Note: the PDK is modified. The flow below ran on IHP SG13G2 with a modified .lib file, in which the cells' delays, pin capacitances and power were randomly rescaled. The results are therefore not those of the original IHP SG13G2. The other PDK files (.lef, .gds, wire RC) are unchanged.

`src/rtl/s2_pkg.sv`:
```
// s2_pkg: states and sizing constants shared by the stage-2 controller and result collector
package s2_pkg;
  typedef enum logic [1:0] {IDLE, ACCUM, OUT} state_t;
  localparam int N_DIR  = 4;
  localparam int N_ADDR = 36;
  localparam int N_PROD = N_DIR * N_ADDR;
  localparam int DATA_W = 16;
  localparam int ACC_W  = 24;
  localparam int OUT_W  = 16;
endpackage

```
`src/rtl/s2_sat_relu.sv`:
```
// s2_sat_relu: clamps a signed accumulator into the signed result range, optional ReLU
module s2_sat_relu #(
  parameter int ACC_W = 24,
  parameter int OUT_W = 16
) (
  input  logic signed [ACC_W-1:0] acc_i,
  input  logic                    relu_en_i,
  output logic signed [OUT_W-1:0] res_o
);
  localparam logic signed [OUT_W-1:0] MAX_O = {1'b0, {(OUT_W-1){1'b1}}};
  localparam logic signed [OUT_W-1:0] MIN_O = {1'b1, {(OUT_W-1){1'b0}}};
  localparam logic signed [ACC_W-1:0] MAX_V = ACC_W'(MAX_O);
  localparam logic signed [ACC_W-1:0] MIN_V = ACC_W'(MIN_O);
  always_comb
    res_o = (relu_en_i && acc_i[ACC_W-1]) ? '0 :
            (acc_i > MAX_V) ? MAX_O :
            (acc_i < MIN_V) ? MIN_O : acc_i[OUT_W-1:0];
endmodule

```
`src/rtl/s2_result_collector.sv`:
```
// s2_result_collector: sums stage-2 products into four kernel accumulators and streams saturated results
module s2_result_collector #(
  parameter int DATA_W = s2_pkg::DATA_W,
  parameter int ACC_W  = s2_pkg::ACC_W,
  parameter int OUT_W  = s2_pkg::OUT_W
) (
  input  logic                     clk,
  input  logic                     reset,
  input  logic                     prod_valid,
  input  logic signed [DATA_W-1:0] prod_data,
  input  logic [1:0]               prod_dir,
  input  logic                     relu_en,
  output logic                     out_valid,
  input  logic                     out_ready,
  output logic signed [OUT_W-1:0]  out_data,
  output logic [1:0]               out_idx,
  output logic                     busy,
  output logic                     frame_done,
  output logic                     overrun
);
  import s2_pkg::*;
  state_t state_q, state_d;
  logic signed [ACC_W-1:0] acc_q [N_DIR];
  logic signed [ACC_W-1:0] acc_d [N_DIR];
  logic [7:0] cnt_q, cnt_d;
  logic [1:0] idx_q, idx_d;
  logic relu_q, relu_d, done_q, done_d, ovr_q, ovr_d;
  logic signed [OUT_W-1:0] sat;
  always_comb begin
    state_d = state_q;
    acc_d   = acc_q;
    cnt_d   = cnt_q;
    idx_d   = idx_q;
    relu_d  = relu_q;
    done_d  = 1'b0;
    ovr_d   = ovr_q;
    if (state_q != OUT && prod_valid) begin
      acc_d[prod_dir] = acc_q[prod_dir] + ACC_W'(prod_data);
      cnt_d   = cnt_q + 8'd1;
      state_d = (cnt_q == 8'(N_PROD-1)) ? OUT : ACCUM;
      relu_d  = (cnt_q == 8'(N_PROD-1)) ? relu_en : relu_q;
    end
    if (state_q == OUT) begin
      ovr_d = ovr_q | prod_valid;
      if (out_ready) begin
        idx_d = idx_q + 2'd1;
        if (idx_q == 2'(N_DIR-1)) begin
          state_d = IDLE;
          done_d  = 1'b1;
          cnt_d   = '0;
          acc_d   = '{default: '0};
        end
      end
    end
  end
  always_ff @(posedge clk)
    if (!reset) begin
      state_q <= IDLE;
      acc_q   <= '{default: '0};
      cnt_q   <= '0;
      idx_q   <= '0;
      relu_q  <= 1'b0;
      done_q  <= 1'b0;
      ovr_q   <= 1'b0;
    end else begin
      state_q <= state_d;
      acc_q   <= acc_d;
      cnt_q   <= cnt_d;
      idx_q   <= idx_d;
      relu_q  <= relu_d;
      done_q  <= done_d;
      ovr_q   <= ovr_d;
    end
  s2_sat_relu #(.ACC_W(ACC_W), .OUT_W(OUT_W)) u_sat (
    .acc_i(acc_q[idx_q]),
    .relu_en_i(relu_q),
    .res_o(sat)
  );
  assign out_valid  = state_q == OUT;
  assign busy       = state_q != IDLE;
  assign out_data   = out_valid ? sat : '0;
  assign out_idx    = idx_q;
  assign frame_done = done_q;
  assign overrun    = ovr_q;
endmodule
```
`config.mk`:
```
export PLATFORM = ihp-sg13g2
export DESIGN_NAME = s2_result_collector
export DESIGN_NICKNAME = d
export VERILOG_FILES = /design/src/rtl/s2_pkg.sv /design/src/rtl/s2_sat_relu.sv /design/src/rtl/s2_result_collector.sv
export SDC_FILE = /design/constraint.sdc
export NUM_CORES = 1
export LEC_CHECK = 0
export ABC_CLOCK_PERIOD_IN_PS = 5500
export BUFFER_PORTS_ARGS = -buffer_cell sg13g2_buf_2
export CAP_MARGIN = 20
export CORE_MARGIN = 20
export CORE_UTILIZATION = 55
export CTS_CLUSTER_SIZE = 5
export DETAILED_ROUTE_END_ITERATION = 10
export GPL_TIMING_DRIVEN = 0
export LIB_FILES = /design/modified/sg13g2_stdcell_typ_1p20V_25C.lib
export PLACE_DENSITY = 0.74
export SLEW_MARGIN = 30
export SYNTH_ARGS = -nofsm -noshare
export SYNTH_HDL_FRONTEND = slang
export SYNTH_SLANG_ARGS = --single-unit
```
`constraint.sdc`:
```
create_clock -name clk -period 5.5 [get_ports clk]
set_input_delay 0 -clock clk [delete_from_list [all_inputs] [get_ports clk]]
set_output_delay 0 -clock clk [all_outputs]
set_load 0.05 [all_outputs]
```
`ihp-sg13g2_excerpts/config.mk`:
```
# Excerpt of ihp-sg13g2/config.mk
# A value set with ?= is a default, which the design's own settings replace.
export DONT_USE_CELLS += \
sg13g2_lgcp_1 \
sg13g2_sighold \
sg13g2_slgcp_1 \
sg13g2_dfrbp_2
export CORE_MARGIN ?= 17.5
export PLACE_DENSITY ?= 0.65
export MIN_ROUTING_LAYER    ?= Metal2
export MAX_ROUTING_LAYER    ?= Metal5
```
`ihp-sg13g2_excerpts/tech.lef`:
```
# Excerpt of ihp-sg13g2/lef/sg13g2_tech.lef
LAYER Metal2
  TYPE ROUTING ;
  DIRECTION VERTICAL ;
  PITCH 0.48 ;
  WIDTH 0.20 ;
END Metal2
LAYER Metal3
  TYPE ROUTING ;
  DIRECTION HORIZONTAL ;
  PITCH 0.42 ;
  WIDTH 0.20 ;
END Metal3
LAYER Metal4
  TYPE ROUTING ;
  DIRECTION VERTICAL ;
  PITCH 0.48 ;
  WIDTH 0.20 ;
END Metal4
LAYER Metal5
  TYPE ROUTING ;
  DIRECTION HORIZONTAL ;
  PITCH 0.42 ;
  WIDTH 0.20 ;
END Metal5
# Excerpt of ihp-sg13g2/lef/sg13g2_stdcell.lef
SITE CoreSite
  CLASS CORE ;
  SIZE 0.48 BY 3.78 ;
END CoreSite
```
`ihp-sg13g2_excerpts/setRC.tcl`:
```
# Excerpt of ihp-sg13g2/setRC.tcl
# Resistance in kohm and capacitance in pF, per um of wire. Final timing uses extracted values instead.
set_layer_rc -layer Metal2 -resistance 2.53519E-03 -capacitance 1.69121E-04
set_layer_rc -layer Metal3 -resistance 1.54329E-03 -capacitance 1.82832E-04
set_layer_rc -layer Metal4 -resistance 6.31424E-04 -capacitance 1.66454E-04
set_layer_rc -layer Metal5 -resistance 6.84051E-04 -capacitance 8.57431E-05
set_wire_rc -signal -resistance 2.07259E-03 -capacitance 1.73072E-04
set_wire_rc -clock -resistance 2.48603E-03 -capacitance 1.44812E-04
```
`ihp-sg13g2_excerpts/modified/cells.lib`:
```
/* modified .lib: these are not the original PDK's values */
/* An excerpt, not the whole library; the values are the modified ones that the flow read. It holds,
   for a selection of cell families, the type with the most total area after synthesis of the first
   run. Some cells of the worst setup path after layout of the first run are included. Some of that
   path's arcs have their delay table, with only the index points near the path's slews and loads.
   Of an arc's conditions, only those that set its delay on the path are kept. The other tables are
   samples, cut to their first index points. Other cells, attributes and tables are omitted. */
/* /design/modified/sg13g2_stdcell_typ_1p20V_25C.lib (modified) */
library (sg13g2_stdcell_typ_1p20V_25C) {
  delay_model : table_lookup;
  capacitive_load_unit (1,pf);
  leakage_power_unit : "1pW";
  time_unit : "1ns";
  voltage_unit : "1V";
  input_threshold_pct_fall : 50;
  input_threshold_pct_rise : 50;
  nom_voltage : 1.2;
  output_threshold_pct_fall : 50;
  output_threshold_pct_rise : 50;
  slew_lower_threshold_pct_fall : 20;
  slew_lower_threshold_pct_rise : 20;
  slew_upper_threshold_pct_fall : 80;
  slew_upper_threshold_pct_rise : 80;
  power_lut_template (POWER_7x7ds1) {
    variable_1 : input_transition_time;
    variable_2 : total_output_net_capacitance;
  }
  lu_table_template (TIMING_DELAY_7x7ds1) {
    variable_1 : input_net_transition;
    variable_2 : total_output_net_capacitance;
  }
  power_lut_template (passive_POWER_7x1ds1) {
    variable_1 : input_transition_time;
  }
  cell (sg13g2_a21o_1) {
    area : 12.7008;
    pin (X) {
      direction : "output";
      function : "((A1*A2)+B1)";
      timing () {
        related_pin : "B1";
        timing_sense : positive_unate;
        timing_type : combinational;
        when : "(A1 * !A2)";
        cell_fall (TIMING_DELAY_7x7ds1) {
          index_1 ("0.0186, 0.0966, 0.174");
          index_2 ("0.001, 0.0234");
          values ( \
            "0.124393, 0.213559", \
            "0.169119, 0.258798", \
            "0.201698, 0.293474" \
          );
        }
      }
    }
    pin (A1) {
      direction : "input";
      capacitance : 0.00198383;
    }
    pin (A2) {
      direction : "input";
      capacitance : 0.00204936;
    }
    pin (B1) {
      direction : "input";
      capacitance : 0.00192109;
    }
  }
  cell (sg13g2_a21oi_1) {
    area : 9.072;
    cell_leakage_power : 51.5147;
    pin (Y) {
      direction : "output";
      function : "!((A1*A2)+B1)";
    }
    pin (A1) {
      direction : "input";
      capacitance : 0.00220016;
    }
    pin (A2) {
      direction : "input";
      capacitance : 0.00222613;
    }
    pin (B1) {
      direction : "input";
      capacitance : 0.00210115;
    }
  }
  cell (sg13g2_and2_1) {
    area : 9.072;
    cell_leakage_power : 105.96;
    pin (X) {
      direction : "output";
      function : "(A*B)";
      timing () {
        related_pin : "A";
        timing_sense : positive_unate;
        timing_type : combinational;
        cell_rise (TIMING_DELAY_7x7ds1) {
          index_1 ("0.0186, 0.0966, 0.174");
          index_2 ("0.001, 0.0234");
          values ( \
            "0.0656345, 0.133731", \
            "0.0975023, 0.166563", \
            "0.118415, 0.188293" \
          );
        }
      }
    }
    pin (A) {
      direction : "input";
      capacitance : 0.00266969;
    }
    pin (B) {
      direction : "input";
      capacitance : 0.00266293;
    }
  }
  cell (sg13g2_buf_1) {
    area : 7.2576;
    cell_leakage_power : 61.7775;
    pin (X) {
      direction : "output";
      function : "A";
      timing () {
        related_pin : "A";
        timing_sense : positive_unate;
        timing_type : combinational;
        cell_rise (TIMING_DELAY_7x7ds1) {
          index_1 ("0.0186, 0.0966, 0.174");
          index_2 ("0.0234, 0.039, 0.0648, 0.108");
          values ( \
            "0.141837, 0.195436, 0.283907, 0.431692", \
            "0.18355, 0.237236, 0.325569, 0.47358", \
            "0.210058, 0.263642, 0.352123, 0.499936" \
          );
        }
      }
    }
    pin (A) {
      direction : "input";
      capacitance : 0.00237656;
    }
  }
  cell (sg13g2_dfrbpq_1) {
    area : 48.9888;
    cell_leakage_power : 270.573;
    pin (Q) {
      direction : "output";
      function : "IQ";
      timing () {
        related_pin : "CLK";
        timing_sense : non_unate;
        timing_type : rising_edge;
        cell_rise (TIMING_DELAY_7x7ds1) {
          index_1 ("0.0186, 0.0966, 0.174");
          index_2 ("0.001, 0.0234");
          values ( \
            "0.182885, 0.259221", \
            "0.226843, 0.303851", \
            "0.256876, 0.333742" \
          );
        }
      }
    }
    pin (CLK) {
      direction : "input";
      capacitance : 0.00210496;
      internal_power () {
        rise_power (passive_POWER_7x1ds1) {
          index_1 ("0.0186, 0.0966");
          values ( \
            "0.0197738, 0.0190823" \
          );
        }
      }
    }
    pin (D) {
      direction : "input";
      capacitance : 0.00107891;
    }
    pin (RESET_B) {
      direction : "input";
      capacitance : 0.00386586;
    }
    ff (IQ,IQN) {
      clear : "RESET_B'";
      clocked_on : "CLK";
      next_state : "D";
    }
  }
  cell (sg13g2_inv_1) {
    area : 5.4432;
    cell_leakage_power : 47.2524;
    pin (Y) {
      direction : "output";
      function : "!(A)";
      timing () {
        related_pin : "A";
        timing_sense : negative_unate;
        timing_type : combinational;
        cell_rise (TIMING_DELAY_7x7ds1) {
          index_1 ("0.0186, 0.0966");
          index_2 ("0.001, 0.0234");
          values ( \
            "0.0312583, 0.129043", \
            "0.0605468, 0.193616" \
          );
        }
      }
    }
    pin (A) {
      direction : "input";
      capacitance : 0.0026954;
    }
  }
  cell (sg13g2_mux4_1) {
    area : 38.1024;
    cell_leakage_power : 292.934;
    pin (X) {
      direction : "output";
      function : "(A0*(!S0*!S1))+(A1*(S0*!S1))+(A2*(!S0*S1))+(A3*(S0*S1))";
      timing () {
        related_pin : "S0";
        timing_sense : negative_unate;
        timing_type : combinational;
        when : "(A2 * !A3 * S1)";
        cell_fall (TIMING_DELAY_7x7ds1) {
          index_1 ("0.174, 0.3294, 0.6408, 1.263");
          index_2 ("0.001, 0.0234, 0.039");
          values ( \
            "0.376543, 0.49358, 0.551429", \
            "0.43043, 0.547189, 0.604804", \
            "0.510935, 0.628083, 0.685506", \
            "0.627833, 0.74576, 0.80369" \
          );
        }
      }
      internal_power () {
        related_pin : "S1";
        rise_power (POWER_7x7ds1) {
          index_1 ("0.0186, 0.0966, 0.174");
          index_2 ("0.001, 0.0234");
          values ( \
            "0.0133113, 0.0138468", \
            "0.0138365, 0.0144852", \
            "0.0143233, 0.0148139" \
          );
        }
      }
    }
    pin (A0) {
      direction : "input";
      capacitance : 0.00222592;
    }
    pin (A1) {
      direction : "input";
      capacitance : 0.00220779;
    }
    pin (A2) {
      direction : "input";
      capacitance : 0.00222484;
    }
    pin (A3) {
      direction : "input";
      capacitance : 0.00227425;
    }
    pin (S0) {
      direction : "input";
      capacitance : 0.00659902;
    }
    pin (S1) {
      direction : "input";
      capacitance : 0.00401444;
    }
  }
  cell (sg13g2_nand3_1) {
    area : 9.072;
    cell_leakage_power : 66.2604;
    pin (Y) {
      direction : "output";
      function : "!(A*B*C)";
    }
    pin (A) {
      direction : "input";
      capacitance : 0.0024766;
    }
    pin (B) {
      direction : "input";
      capacitance : 0.00258816;
    }
    pin (C) {
      direction : "input";
      capacitance : 0.00256209;
    }
  }
  cell (sg13g2_nand4_1) {
    area : 10.8864;
    pin (Y) {
      direction : "output";
      function : "!(A*B*C*D)";
      timing () {
        related_pin : "B";
        timing_sense : negative_unate;
        timing_type : combinational;
        cell_rise (TIMING_DELAY_7x7ds1) {
          index_1 ("0.0186, 0.0966, 0.174");
          index_2 ("0.001, 0.0234, 0.039");
          values ( \
            "0.0468651, 0.141985, 0.206962", \
            "0.0898305, 0.207258, 0.273849", \
            "0.113735, 0.260214, 0.333632" \
          );
        }
      }
    }
    pin (A) {
      direction : "input";
      capacitance : 0.00246909;
    }
    pin (B) {
      direction : "input";
      capacitance : 0.00258889;
    }
    pin (C) {
      direction : "input";
      capacitance : 0.002605;
    }
    pin (D) {
      direction : "input";
      capacitance : 0.00257943;
    }
  }
  cell (sg13g2_nor2_1) {
    area : 7.2576;
    cell_leakage_power : 60.5342;
    pin (Y) {
      direction : "output";
      function : "!(A+B)";
      timing () {
        related_pin : "A";
        timing_sense : negative_unate;
        timing_type : combinational;
        cell_rise (TIMING_DELAY_7x7ds1) {
          index_1 ("0.0186, 0.0966, 0.174");
          index_2 ("0.001, 0.0234");
          values ( \
            "0.0532738, 0.219605", \
            "0.0833255, 0.259131", \
            "0.0996544, 0.293619" \
          );
        }
      }
      internal_power () {
        related_pin : "B";
        rise_power (POWER_7x7ds1) {
          index_1 ("0.0186, 0.0966, 0.174");
          index_2 ("0.001, 0.0234");
          values ( \
            "0.00266232, 0.00316028", \
            "0.00256289, 0.00285839", \
            "0.00274655, 0.00283202" \
          );
        }
      }
    }
    pin (A) {
      direction : "input";
      capacitance : 0.00285824;
    }
    pin (B) {
      direction : "input";
      capacitance : 0.00274392;
    }
  }
  cell (sg13g2_o21ai_1) {
    area : 9.072;
    cell_leakage_power : 50.656;
    pin (Y) {
      direction : "output";
      function : "!((A1+A2)*B1)";
      timing () {
        related_pin : "A1";
        timing_sense : negative_unate;
        timing_type : combinational;
        cell_rise (TIMING_DELAY_7x7ds1) {
          index_1 ("0.0186, 0.0966");
          index_2 ("0.001, 0.0234");
          values ( \
            "0.0995938, 0.333204", \
            "0.142069, 0.381488" \
          );
        }
      }
    }
    pin (A1) {
      direction : "input";
      capacitance : 0.00374242;
    }
    pin (A2) {
      direction : "input";
      capacitance : 0.00370807;
    }
    pin (B1) {
      direction : "input";
      capacitance : 0.00356269;
    }
  }
  cell (sg13g2_or3_1) {
    area : 12.7008;
    pin (X) {
      direction : "output";
      function : "(A+B+C)";
      timing () {
        related_pin : "C";
        timing_sense : positive_unate;
        timing_type : combinational;
        cell_fall (TIMING_DELAY_7x7ds1) {
          index_1 ("0.0186, 0.0966");
          index_2 ("0.001, 0.0234");
          values ( \
            "0.155443, 0.258557", \
            "0.195001, 0.299013" \
          );
        }
      }
    }
    pin (A) {
      direction : "input";
      capacitance : 0.00241263;
    }
    pin (B) {
      direction : "input";
      capacitance : 0.0023507;
    }
    pin (C) {
      direction : "input";
      capacitance : 0.00223486;
    }
  }
  cell (sg13g2_or4_1) {
    area : 14.5152;
    cell_leakage_power : 52.1258;
    pin (X) {
      direction : "output";
      function : "(A+B+C+D)";
    }
    pin (A) {
      direction : "input";
      capacitance : 0.0024067;
    }
    pin (B) {
      direction : "input";
      capacitance : 0.00232235;
    }
    pin (C) {
      direction : "input";
      capacitance : 0.00229188;
    }
    pin (D) {
      direction : "input";
      capacitance : 0.00221553;
    }
  }
  cell (sg13g2_tiehi) {
    area : 7.2576;
    cell_leakage_power : 29.033;
    pin (L_HI) {
      direction : "output";
      function : "1";
    }
  }
  cell (sg13g2_xnor2_1) {
    area : 14.5152;
    cell_leakage_power : 142.18;
    pin (Y) {
      direction : "output";
      function : "!(A^B)";
      timing () {
        related_pin : "A";
        timing_sense : non_unate;
        timing_type : combinational;
        cell_rise (TIMING_DELAY_7x7ds1) {
          index_1 ("0.0186, 0.0966");
          index_2 ("0.001, 0.0234");
          values ( \
            "0.0582038, 0.199464", \
            "0.0876734, 0.233884" \
          );
        }
      }
    }
    pin (A) {
      direction : "input";
      capacitance : 0.00579044;
    }
    pin (B) {
      direction : "input";
      capacitance : 0.00524096;
    }
  }
}
```
Results with the modified .lib:
# Word level (Yosys, flattened, before mapping)
# Index checks and enable logic that the tools add are counted.
# word_totals
ff_bits	111
latch_bits	0
ramBits	0
romBits	0
out_inout_bits	22
wordCells	59
memories	0
# classes
addsub	3
n_mul	0
n_div	0
magnitude_cmp	5
eq_ne	4
shifts	0
mux	27
n_bitwise	3
n_reduce_logical	7
# op_table
op	count
$mux W96	4
$mux W24	5
$bmux W24 S2	2
$bwmux W96	1
$mux W16	4
$demux W24 S2	1
$mux W8	4
$add A24 B16 Y24	1
$gt A24 B16 Y1 const B	1
$lt A24 B16 Y1 const B	1
$mux W2	5
$add A8 B1 Y8 const B	1
$eq A8 B8 Y1 const B	1
$ge A3 B3 Y1 const B	2
$not A2 Y3	2
$eq A2 B2 Y1 const B	2
$reduce_and A2 Y1	2
$logic_and A1 B1 Y1	3
$lt A3 B1 Y1 const B	1
$reduce_and A3 Y1	1
$add A2 B1 Y2 const B	1
$ne A2 B2 Y1 const B	1
$reduce_bool A2 Y1	1
$mux W1	1
$or A1 B1 Y1	1

# Depth between registers and ports, before layout
# Gate-level depths: netlist of the first run.
# logic_depth
word_depth	10
ltp_mapped	17
mapped_depth_nobuf	10

# Cells and area by module
# A second synthesis of the first run with hierarchy kept.
# hier_totals
cells_unflattened	831
hier_area_um2	13769.4
# by_module_without_submodules
mod	instances	cells_each	area_per_inst_um2
s2_result_collector	1	787	13297.6
s2_sat_relu	1	44	471.7

# Worst setup path after synthesis of the first run
# No wires, ideal clock.
# synth_path
path_type	register to register
start	reg acc_q[24] (netlist bit)
end	reg acc_q[17] (netlist bit)
setup_time_ps	153
t_arrival_ps	2579
path_slack_ps	2768
path_stages_with_launch	16
path_buffers	5
cell_sequence	dfrbpq_1 > mux4_1 > a21oi_1 > o21ai_1 > a21o_1 > buf_2 > a21o_1 > buf_2 > nand4_1 > buf_1 > nand3_1 > buf_4 > mux2_1 > buf_4 > or4_1 > nand3_1
# synth_between
elab_chain_len	9
# synth_rtl
item	line_no	source
from (decl)	s2_result_collector.sv:23	logic signed [ACC_W-1:0] acc_q [N_DIR];
from (signal assigned)	s2_result_collector.sv:59	acc_q <= '{default: '0};
from (signal assigned)	s2_result_collector.sv:67	acc_q <= acc_d;
$bmux W24 S2 (*)	s2_result_collector.sv:38	acc_d[prod_dir] = acc_q[prod_dir] + ACC_W'(prod_data);
$mux W24 (implied by the code) (*) (2 in a row)	s2_result_collector.sv:38	
$add A24 B16 Y24 (*)	s2_result_collector.sv:38	
$bwmux W96 (*)	s2_result_collector.sv:38	
$mux W96 (*)	s2_result_collector.sv:37	if (state_q != OUT && prod_valid) begin
$mux W96	s2_result_collector.sv:47	if (idx_q == 2'(N_DIR-1)) begin
$mux W96	s2_result_collector.sv:45	if (out_ready) begin
$mux W96 (*)	s2_result_collector.sv:43	if (state_q == OUT) begin
# Mark *: on every way between the ends. The rest lies on a longest branch, timed or not. The select of a mux whose other input is x is not followed.
# A chain may end at the register's enable or synchronous reset.

# Final worst setup path of the first run
# layout_path
start	in prod_dir[0]
end	reg acc_q[95] (netlist bit)
# layout_between
elab_chain_len	10
elab_cells_between_ends	15
# layout_rtl
item	line_no	source
from (decl)	s2_result_collector.sv:11	input logic [1:0] prod_dir,
$not A2 Y3 (implied by the code) (*)	s2_result_collector.sv:38	
$bmux W24 S2, or another cell as far along	s2_result_collector.sv:38	
$mux W24 (implied by the code) or $logic_and A1 B1 Y1 (tied branches)	s2_result_collector.sv:38	
$mux W24 (implied by the code)	s2_result_collector.sv:38	
$add A24 B16 Y24 or $demux W24 S2 (tied branches)	s2_result_collector.sv:38	
$bwmux W96 (*)	s2_result_collector.sv:38	
$mux W96 (*)	s2_result_collector.sv:37	
$mux W96	s2_result_collector.sv:47	
$mux W96	s2_result_collector.sv:45	
$mux W96 (*)	s2_result_collector.sv:43	
# Marked as above.

# Use of the excerpt's cells after synthesis of the first run
# synth_cells_by_type
cell_type	count	total_area_um2
dfrbpq_1	111	5437.8
mux4_1	45	1714.6
nor2_1	135	979.8
nand3_1	87	789.3
o21ai_1	65	589.7
buf_1	65	471.7
a21oi_1	47	426.4
xnor2_1	29	420.9
and2_1	21	190.5
or4_1	12	174.2
nand4_1	15	163.3
inv_1	18	98.0
or3_1	6	76.2
a21o_1	3	38.1
tiehi	1	7.3
other types (19)	209	2218.9
total	869	13796.5

# Cell delays on the worst setup path of the routed design of the first run
# Loads are pin plus wire capacitance. Wire resistance can move a delay away from a plain table lookup.
# layout_path_start
path_type	input to register
port_arrival_ns	0.0000
# layout_arcs
cell_type	pins	edge_in_out	input_wire_delay_ns	input_slew_ns	load_pF	cell_delay_ns	t_out_ns
buf_8	A to X	rise to rise	0.0001	0.0002	0.0403	0.0764	0.0764
buf_16	A to X	rise to rise	0.0005	0.0386	0.0628	0.0947	0.1716
buf_1	A to X	rise to rise	0.0021	0.0361	0.0975	0.4033	0.5770
buf_8	A to X	rise to rise	0.0041	0.4909	0.0523	0.2490	0.8301
buf_1	A to X	rise to rise	0.0001	0.0685	0.1028	0.4382	1.2684
mux4_1	S0 to X	rise to fall	0.0004	0.5171	0.0051	0.5003	1.7691
buf_2	A to X	fall to fall	0.0000	0.0791	0.0195	0.1406	1.9098
buf_1	A to X	fall to fall	0.0004	0.0529	0.0299	0.1688	2.0790
or4_1	A to X	fall to fall	0.0004	0.1210	0.0046	0.3208	2.4001
a21o_1	B1 to X	fall to fall	0.0000	0.0678	0.0042	0.1656	2.5657
buf_2	A to X	fall to fall	0.0000	0.0476	0.0208	0.1245	2.6903
nand4_1	B to Y	fall to rise	0.0001	0.0543	0.0032	0.0768	2.7672
buf_1	A to X	rise to rise	0.0000	0.1113	0.0270	0.2006	2.9678
nand3_1	B to Y	rise to fall	0.0004	0.1430	0.0049	0.1744	3.1426
buf_4	A to X	fall to fall	0.0000	0.2025	0.0212	0.1793	3.3220
or3_1	C to X	fall to fall	0.0003	0.0458	0.0042	0.1843	3.5065
o21ai_1	A1 to Y	fall to rise	0.0000	0.0525	0.0188	0.3060	3.8125
mux2_1	S to X	rise to fall	0.0005	0.3213	0.0038	0.3339	4.1470
# layout_path_end
t_arrival_ns	4.1470
required_ns	5.7422
path_slack_ns	1.5952

Results with the modified .lib:
==> impl_results.md, run 1 <==
- Status: finished with violations
- Failing checks: fanout limit
- Initial antenna violation count: 0
- Sequential-to-total area share from yosys stat: 0.394
- Worst setup startpoint: prod_dir[0]
- Drt first pass iters: 5
- Largest net degree at the start of global routing: 17
- Hold path cells: 4
- Die extent in y: 198 um
- GRT Util Overall: 0.113
- Pwr Total: 3.09 mW
- Ports: 45
- Iteration-0 DRC Markers: 364
- Final Hold Violating Endpoints: 0
- # setup viols final: 0
- R2R Path End: acc_q[95]$_SDFF_PN0_
- CTS max path bufs: 2
- PD cells: 191 nW/um2
- Grt ovf: 0
- Setup ws final: 1600 ps
- Worst-Margin Slew: 576 ps
- Port-buffer cells: 38
- Post-Syn Area per Cell: 15.9 um2
- CP startpoint kind: primary input
- Hold_sp: prod_data[6]
- CP arrival: 4150 ps
- Area of the core: 24500 um2
- Leak: 317 nW
- Share of layout cells above drive strength 1: 0.0731
- CTS Root Cell: buf_8
- Clk_skew: 6.22 ps
- CP Capture Type: register
- Pins over their fanout limit: 1
- Cts repair resizes: 0
- Worst vdd ir: 3.75 mV
- Site row count: 41
- Worst-case reg-to-reg path depth: 13
- Wirelength per Cell: 30.0 um
- Area grow syn2layout: 17.4%
- Die ar.: 39400 um2
- DRC Markers: 0
- # hold bufs at CTS: 7
- Hpwl dp: 25.6 mm
- Post-CTS setup buffer count: 0
- Final Cycle Share: 0.710
- Tap Count: 0
- Reg2reg start: acc_q[4]$_SDFF_PN0_
- Yosys warns: 1
- Drt total wl: 32.8 mm
- Diode count: 0
- Clock sink total: 111
- Placement Setup Slack: 1360 ps
- Crit-path max FO: 8
- Relative slew slack: 0.770
- Max Fclk: 0.256 GHz
- RSZ-0062 raised after global routing: false
- Final Max Tran Viols: 0
- Reg clk slew, reported paths: 40 ps
- CTS tree: built
- Layout Nets: 1119
- Yosys cell types: 34
- Hold Crit Endpoint: acc_q[6]$_SDFF_PN0_
- RD Place Congestion: 0.493
- Synth Flop Type: dfrbpq_1
- Synthesized instance count: 869
- CTS H-tree depth: 4
- Worst-skew pair later-pin latency: 390 ps
- Reg-to-reg setup timing slack: 2220 ps
- First-pass GRT wire length: 49.7 mm
- Total negative slack: 0 ps
- Register bit total from synthesis: 111
- Routed vias/inst: 6.47
- CP Class: in2reg
- Final min period: 3900 ps
- Vias in the first global route: 6912
- Routed vias: 7085
- WP data required: 5740 ps
- CTS Buf Count: 17
- Starting Density: 0.564
- Die Wd: 198 um
- Mapped Area: 13800 um2
- Min-Delay Path Class: in2reg
- Antenna Nets Post-Route: 0
- Max Cap Violations: 0
-- Yosys cell counts (all sizes together), types with 11 or more instances --
master | count | share of area
nand4 | 15 | 0.012
and2 | 21 | 0.014
nor3 | 44 | 0.031
a21oi | 47 | 0.031
inv | 18 | 0.0071
dfrbpq | 111 | 0.39
nand3 | 87 | 0.057
nor2 | 135 | 0.071
nor4 | 11 | 0.0087
or4 | 12 | 0.013
nand2 | 58 | 0.031
xnor2 | 29 | 0.031
o21ai | 65 | 0.043
mux4 | 45 | 0.12
xor2 | 14 | 0.015
buf | 84 | 0.054
-- logic make-up (layout without fill, tap and decap cells) --
kind of cell,count (synthesis),in the layout,synth area share
compound gates,123,123,0.0838
xor+xnor,43,43,0.0452
buf+inv,102,218,0.0613
flops,111,111,0.394
mux,55,55,0.137
other cells,1,111,0.000526
simple gates,434,434,0.278
-- state kept, by name (all words and copies together), names as in the netlist --
signal,flops
out_idx,2
acc_q,96
relu_q,1
frame_done,1
state_q,2
cnt_q,8
overrun,1
-- layer usage --
metal   vias to the layer above  global-route usage  routed length (um)
Metal1                     3543                   -                   -
Metal2                     3253               0.274               15800
Metal3                      283               0.184               15100
Metal4                        6             0.00569                1880
Metal5                        -                   0                  39
-- cell usage in the layout, fill, tap and decap left out, drive strengths merged --
cell type and n:
inv 18, nand3 87, nand3b 5, tiehi 111, a221oi 4, and4 4, o21ai 65, nor2 135
and2 21, a21o 3, and3 9, buf 193, nor3 44, or2 10, or3 6, xor2 14
mux2 10, dlygate4sd3 7, mux4 45, nand2b 10, nor2b 7, nand2 58, nor4 11, a21oi 47
dfrbpq 111, a22oi 4, or4 12, nand4 15, xnor2 29
-- worst max-delay path: stages --
cell	delay, ps
buf_8	80
buf_16	90
buf_1	400
buf_8	250
buf_1	440
mux4_1	500
buf_2	140
buf_1	170
or4_1	320
a21o_1	170
buf_2	120
nand4_1	80
buf_1	200
nand3_1	170
buf_4	180
or3_1	180
o21ai_1	310
mux2_1	330
-- power by group --
group          total [mW]  internal, mW  switching (mW)
registers            2.04          2.02          0.0135
clock network       0.766         0.552           0.213
logic               0.285         0.145           0.140
total                3.09          2.72           0.367
-- area by class of cell --
cell class / instances / area, um2
fill: 1238 / 8280
inverter: 18 / 98.0
buffer: 84 / 748
sequential: 111 / 5440
tie: 111 / 806
multi-input combinational: 655 / 7510
clock buffer: 18 / 757
timing repair buffer: 98 / 844
-- per-stage QoR --
stage | utilization | std cells | instance area, um2 | hold slack (ps)
floorplan | - | 979 | 14600 | 159
global placement | 0.610 | 1017 | 14900 | 260
detailed placement | 0.626 | 1070 | 15300 | 285
CTS | 0.662 | 1095 | 16200 | 50.9
global route | 0.662 | 1095 | 16200 | 73.8
finish | 0.662 | 1095 | 16200 | 84.4
-- how the worst max path moves through the flow --
stage                                end  slack (ps)  cells past startpoint
floorplan           acc_q[17]$_SDFF_PN0_        2770                     15
global placement    acc_q[95]$_SDFF_PN0_        2320                     15
detailed placement  acc_q[95]$_SDFF_PN0_        1360                     18
CTS                          out_data[4]        1610                     12
global route                 out_data[4]        1370                     12
finish              acc_q[95]$_SDFF_PN0_        1600                     18
Power figures use the tool's default switching activity.
==> run 2: changes to the inputs <==
- ABC_CLOCK_PERIOD_IN_PS: 5500 -> 3800
- clock period: 5.5 -> 3.8 ns (I/O delays scaled with it)
Results with the modified .lib:
==> impl_results.md, run 2 (same netlist as run 1, synthesis figures left out) <==
- Status: finished with violations
- Failing checks: fanout limit
- Leak: 317 nW (about the same)
- Crit path cell chain: buf_1 -> buf_1 -> buf_1 -> mux4_1 -> inv_1 -> nor4_1 -> o21ai_1 -> buf_1 -> buf_1 -> buf_1 -> nor2_1 -> buf_2
- CTS H-tree depth: 4 (unchanged)
- Die extent in y: 198 um (unchanged)
- CP Capture Type: primary output
- Wirelength per Cell: 30.0 um (+0.12%)
- Internal power: 3.94 mW (+45%)
- Final Hold Violating Endpoints: 0 (unchanged)
- Final min period: 3470 ps
- Antenna Nets Post-Route: 0 (unchanged)
- RD Place Congestion: 0.493 (unchanged)
- Drt first pass iters: 5 (unchanged)
- Commonest non-fill, non-tap cell in the layout: nor2_1
- Crit-path max FO: 8 (unchanged)
- Min-Delay Path Class: in2reg
- CP Class: reg2out
- GRT Metal2 Usage: 0.274 (+0.000796)
- Worst vdd ir: 5.40 mV (+44%)
- Most Frequent Cell on Critical Path: buf_1
- Combinational share of power: 0.092 (about the same)
- Routed vias: 7130 (+0.64%)
- Placed insts: 1070 (unchanged)
- Most flops, register: acc_q
- Max Fclk: 0.289 GHz
- Area of the core: 24500 um2 (unchanged)
- Layout Nets: 1119 (unchanged)
- Initial antenna violation count: 0 (unchanged)
- Global-route track usage on Metal3: 0.184 (about the same)
- Final Cycle Share: 0.912
- Worst-Margin Slew: 559 ps (-16.6 ps)
- Die ar.: 39400 um2 (unchanged)
- RSZ-0062 raised after global routing: false
- Cell Count, Final, Fillers Out: 1095 (unchanged)
- Vias in the first global route: 6905 (-0.10%)
- Pins over their fanout limit: 1 (unchanged)
- WP data required: 3800 ps (-1940 ps)
- Share of layout cells above drive strength 1: 0.0767 (+0.00365)
- Commonest non-fill, non-tap cells in the layout: nor2_1, buf_1, dfrbpq_1, tiehi, nand3_1
- Reg clk slew, reported paths: 40 ps (about the same)
- DRC Markers: 0 (unchanged)
- Die Wd: 198 um (unchanged)
- Starting Density: 0.564 (unchanged)
- CP startpoint kind: register
- Largest net degree at the start of global routing: 17 (unchanged)
- Layout fillers: 1236 (-0.16%)
- Post-CTS setup buffer count: 0 (unchanged)
- Diode count: 0 (unchanged)
- CTS Buf Count: 17 (unchanged)
- # setup viols final: 0 (unchanged)
- Gr busiest metal: Metal2
- Worst path max stage delay: 370 ps (-130 ps)
- CP arrival: 3470 ps (-680 ps)
- Worst-skew pair later-pin latency: 390 ps (about the same)
- Ports: 45 (unchanged)
- CTS tree: built
- PD cells: 276 nW/um2 (+45%)
- GRT Util Overall: 0.113 (about the same)
- Area grow syn2layout: 17.4% (about the same)
- Grt ovf: 0 (unchanged)
- Final Max Tran Viols: 0 (unchanged)
- Sequential Power Share: 0.660 (about the same)
- CTS max path bufs: 2 (unchanged)
- Clk_skew: 5.74 ps (-0.476 ps)
- Max FFs per register: 96 (unchanged)
- Total negative slack: 0 ps (unchanged)
- Clock sink total: 111 (unchanged)
- Relative slew slack: 0.777 (+0.00663)
- GR Layer Usage Metal4: 0.00478 (-0.000910)
- Sw Pwr: 0.530 mW (+45%)
- CP max stage cell: buf_1
- Clock power share: 0.248 (about the same)
- Iteration-0 DRC Markers: 408 (+12%)
- Switching Fraction: 0.119 (about the same)
- Routed vias/inst: 6.51 (+0.64%)
- CTS Root Cell: buf_8
- Largest regs: acc_q: 96 flops, cnt_q: 8 flops
- Tap Count: 0 (unchanged)
- Port-buffer cells: 38 (unchanged)
- First-pass GRT wire length: 49.7 mm (about the same)
- Site row count: 41 (unchanged)
- Drt total wl: 32.9 mm (+0.12%)
- Hpwl dp: 25.6 mm (unchanged)
- Max Cap Violations: 0 (unchanged)
-- run 2: layer usage --
layer   wire length (um)  share of wire  vias up
Metal3             15000           0.46      312
Metal4              2080          0.063       17
Metal1                 -              -     3542
Metal5               164         0.0050        -
Metal2             15600           0.48     3259
-- run 2: final timing paths --
| path | from | endpoint | slack [ps] | cells after the start |
|---|---|---|---|---|
| worst max-delay path | out_idx[1]$_SDFFE_PN0P_ | out_data[4] | 330 | 12 |
| worst min-delay path | prod_data[6] | acc_q[6]$_SDFF_PN0_ | 90 | 4 |
| worst max register to register | acc_q[24]$_SDFF_PN0_ | acc_q[17]$_SDFF_PN0_ | 580 | 15 |
| worst min register to register | acc_q[18]$_SDFF_PN0_ | acc_q[18]$_SDFF_PN0_ | 390 | 2 |
-- run 2: repair_timing --
| item | in CTS | in global routing |
|---|---|---|
| endpoints found under the setup margin | 8 | 31 |
| resized for setup | 1 | 3 |
| hold buffers | 7 | 0 |
| endpoints found under the hold margin | 7 | 0 |
-- run 2: layout make-up --
type | count | area [um2] | share of cell area
plain buffers | 84 | 749 | 0.0462
clock buffers | 18 | 757 | 0.0467
inverters | 18 | 98.0 | 0.00605
multi-input cells | 655 | 7510 | 0.463
flip-flops and latches | 111 | 5440 | 0.336
tie cells | 111 | 806 | 0.0497
repair buffers | 98 | 849 | 0.0524
-- run 2: metrics by stage --
stage          area (um2)  worst slack, ps  total power, mW   util  hold slack (ps)
2_1_floorplan       14600             1070             3.27      -              159
3_3_place_gp        14900              616             3.36  0.610              260
3_5_place_dp        15300             -342             3.38  0.626              285
4_1_cts             16200             36.1             4.47  0.662             50.9
5_1_grt             16200             60.3             4.56  0.662             74.6
6_report            16200              334             4.47  0.662             88.9
-- run 2: critical path: cells and delay by family (launching register included) --
| kind | cells | cell delay, ps |
|---|---|---|
| AND/OR/NAND/NOR | 2 | 460 |
| AO/OA/AOI/OAI | 1 | 150 |
| flip-flops | 1 | 210 |
| buffers and inverters | 8 | 1940 |
| multiplexers | 1 | 310 |
-- run 2: power by group through the flow --
stage | sequential [mW] | clock (mW) | combinational, mW
finish | 2.95 | 1.11 | 0.412
global route | 2.95 | 1.17 | 0.442
CTS | 2.95 | 1.12 | 0.405
detailed placement | 2.98 | 0 | 0.398
global placement | 2.98 | 0 | 0.376
floorplan | 2.98 | 0 | 0.297
==> run 3: changes to the inputs <==
- CTS_BUF_LIST: not set -> sg13g2_buf_8
Results with the modified .lib:
==> impl_results.md, run 3 (same netlist as run 1, synthesis figures left out) <==
- Vias in the first global route: 6865 (-0.58%)
- RD Place Congestion: 0.493 (unchanged)
- Failing checks: fanout limit
- Worst-case reg-to-reg path depth: 15 (unchanged)
- Iteration-0 DRC Markers: 426 (+4.4%)
- Grt ovf: 0 (unchanged)
- CP Class: reg2out
- Commonest non-fill, non-tap cell in the layout: nor2_1
- Placement Setup Slack: -342 ps (unchanged)
- Worst-skew pair later-pin latency: 310 ps (-80 ps)
- Min-Delay Path Class: in2reg
- Leak: 322 nW (+1.4%)
- Layout fillers: 1277 (+3.3%)
- Largest regs: acc_q: 96 flops, cnt_q: 8 flops
- Starting Density: 0.564 (unchanged)
- Worst setup startpoint: out_idx[0]$_SDFFE_PN0P_
- Site row count: 41 (unchanged)
- Commonest non-fill, non-tap cells in the layout: nor2_1, buf_1, dfrbpq_1, tiehi, nand3_1
- R2R Path End: acc_q[17]$_SDFF_PN0_
- Placed Area: 15300 um2 (unchanged)
- CP arrival: 3570 ps (+100 ps)
- Ports: 45 (unchanged)
- Clock sink total: 111 (unchanged)
- Critical path buffers and inverters: 8 (unchanged)
- Worst vdd ir: 3.98 mV (-26%)
- GRT Util Overall: 0.113 (-0.000622)
- Die Wd: 198 um (unchanged)
- Sw Pwr: 0.477 mW (-10%)
- Pins over their fanout limit: 1 (unchanged)
- Share of layout cells above drive strength 1: 0.0760 (-0.000705)
- Post-CTS setup buffer count: 0 (unchanged)
- Hpwl dp: 25.6 mm (unchanged)
- Area grow syn2layout: 14.5%
- Placed insts: 1070 (unchanged)
- Worst-Margin Slew: 558 ps (-0.562 ps)
- Clk_skew: 11.1 ps (+5.32 ps)
- Diode count: 0 (unchanged)
- Crit path cell chain: buf_1 -> buf_1 -> buf_2 -> mux4_1 -> inv_1 -> nor4_1 -> o21ai_1 -> buf_1 -> buf_1 -> buf_1 -> nor2_1 -> buf_2
- Hold path cells: 3 (-1)
- Cell Count, Final, Fillers Out: 1092 (-0.27%)
- First-pass GRT wire length: 49.3 mm (-0.65%)
- Internal power: 3.54 mW (-10%)
- WP data required: 3800 ps (about the same)
- Switching Fraction: 0.119 (about the same)
- Die ar.: 39400 um2 (unchanged)
- Max Fclk: 0.280 GHz (-2.8%)
- Reg-to-reg setup timing slack: 540 ps (-40 ps)
- CP startpoint kind: register
- Drt total wl: 32.8 mm (-0.28%)
- CP Capture Type: primary output
- Crit-path max FO: 8 (unchanged)
- Most flops, register: acc_q
- Max Cap Violations: 0 (unchanged)
- Final instance area: 15800 um2 (-2.5%)
- Final Max Tran Viols: 0 (unchanged)
- Tap Count: 0 (unchanged)
- Final Hold Violating Endpoints: 0 (unchanged)
- Wirelength per Cell: 30.0 um (about the same)
- Initial antenna violation count: 0 (unchanged)
- PD cells: 255 nW/um2 (-7.7%)
- Worst path max stage delay: 380 ps (about the same)
- Final min period: 3570 ps (+100 ps)
- Routed vias: 7106 (-0.34%)
- CP max stage cell: mux4_1
- WHS: 35.5 ps (-53.4 ps)
- Area of the core: 24500 um2 (unchanged)
- # setup viols final: 0 (unchanged)
- CTS Buf Count: 17 (unchanged)
- Port-buffer cells: 38 (unchanged)
- Drt first pass iters: 5 (unchanged)
- Hold_sp: relu_en
- Clock power share: 0.165 (-0.083)
- CTS H-tree depth: 4 (unchanged)
- Sequential Power Share: 0.733 (+0.073)
- Reg2reg start: acc_q[24]$_SDFF_PN0_
- Reg clk slew, reported paths: 40 ps (about the same)
- Most Frequent Cell on Critical Path: buf_1
- Max FFs per register: 96 (unchanged)
- CTS max path bufs: 2 (unchanged)
- DRC Markers: 0 (unchanged)
- CTS tree: built
- Crit path max-delay family: buffers and inverters
- Routed vias/inst: 6.51 (about the same)
- Largest net degree at the start of global routing: 17 (unchanged)
- CTS Root Cell: buf_8
- Hold Crit Endpoint: relu_q$_SDFFE_PN0P_
- Antenna Nets Post-Route: 0 (unchanged)
- Combinational share of power: 0.102 (+0.010)
- Final Cycle Share: 0.938 (+0.0264)
- Die extent in y: 198 um (unchanged)
- RSZ-0062 raised after global routing: false
- Relative slew slack: 0.777 (about the same)
- Layout Nets: 1116 (-0.27%)
- Setup ws final: 234 ps (-100 ps)
- Pwr Total: 4.02 mW (-10%)
- Status: finished with violations
-- run 3: cell count changes in the layout (fill, tap and decap cells not counted), sizes merged --
| cell | before | now |
|---|---|---|
| inv | 18 | 19 |
| dlygate4sd3 | 7 | 4 |
| buf | 193 | 192 |
-- run 3: repair_timing --
action	CTS	global route
endpoints found under the setup margin	2	9
hold endpoints to repair	5	0
hold buffers	4	0
gates resized for setup	2	1
-- run 3: worst max path at each step --
stage / end / slack (ps) / cells past startpoint
CTS: acc_q[95]$_SDFF_PN0_ / 190 / 18
global route: out_data[4] / 30 / 12
finish: out_data[4] / 230 / 12
floorplan: acc_q[17]$_SDFF_PN0_ / 1070 / 15
global placement: acc_q[95]$_SDFF_PN0_ / 620 / 15
detailed placement: acc_q[95]$_SDFF_PN0_ / -340 / 18
-- run 3: layer usage --
layer | wire length, um | vias up | global-route usage
Metal5 | 69 | - | 0
Metal4 | 1820 | 12 | 0.000569
Metal3 | 15000 | 280 | 0.184
Metal2 | 15900 | 3279 | 0.276
Metal1 | - | 3535 | -
-- run 3: layout make-up --
type / count / area, um2 / share of cell area
clock buffer: 17 / 401 / 0.0254
inverter: 18 / 98.0 / 0.00620
clock inverter: 1 / 5.44 / 0.000344
multi-input combinational: 655 / 7510 / 0.475
timing repair buffer: 95 / 800 / 0.0506
buffer: 84 / 748 / 0.0473
sequential: 111 / 5440 / 0.344
tie: 111 / 806 / 0.0510
-- run 3: metrics by stage --
| step | util | TNS [ps] |
|---|---|---|
| 6_report | 0.646 | 0 |
| 5_1_grt | 0.646 | 0 |
| 4_1_cts | 0.646 | 0 |
| 3_5_place_dp | 0.626 | -7350 |
| 3_3_place_gp | 0.610 | 0 |
| 2_1_floorplan | - | 0 |
-- run 3: worst register-to-register path: cells and delay by family (launching register included) --
family,cells,stage delay [ps]
compound gates,4,870
mux,2,570
flops,1,230
buf+inv,5,790
simple gates,4,650
-- run 3: power by group through the flow --
stage / combinational (mW) / sequential (mW) / clock [mW]
final: 0.411 / 2.95 / 0.664
after global routing: 0.440 / 2.95 / 0.720
after CTS: 0.403 / 2.95 / 0.674
after detailed placement: 0.398 / 2.98 / 0
after global placement: 0.376 / 2.98 / 0
after floorplan: 0.297 / 2.98 / 0
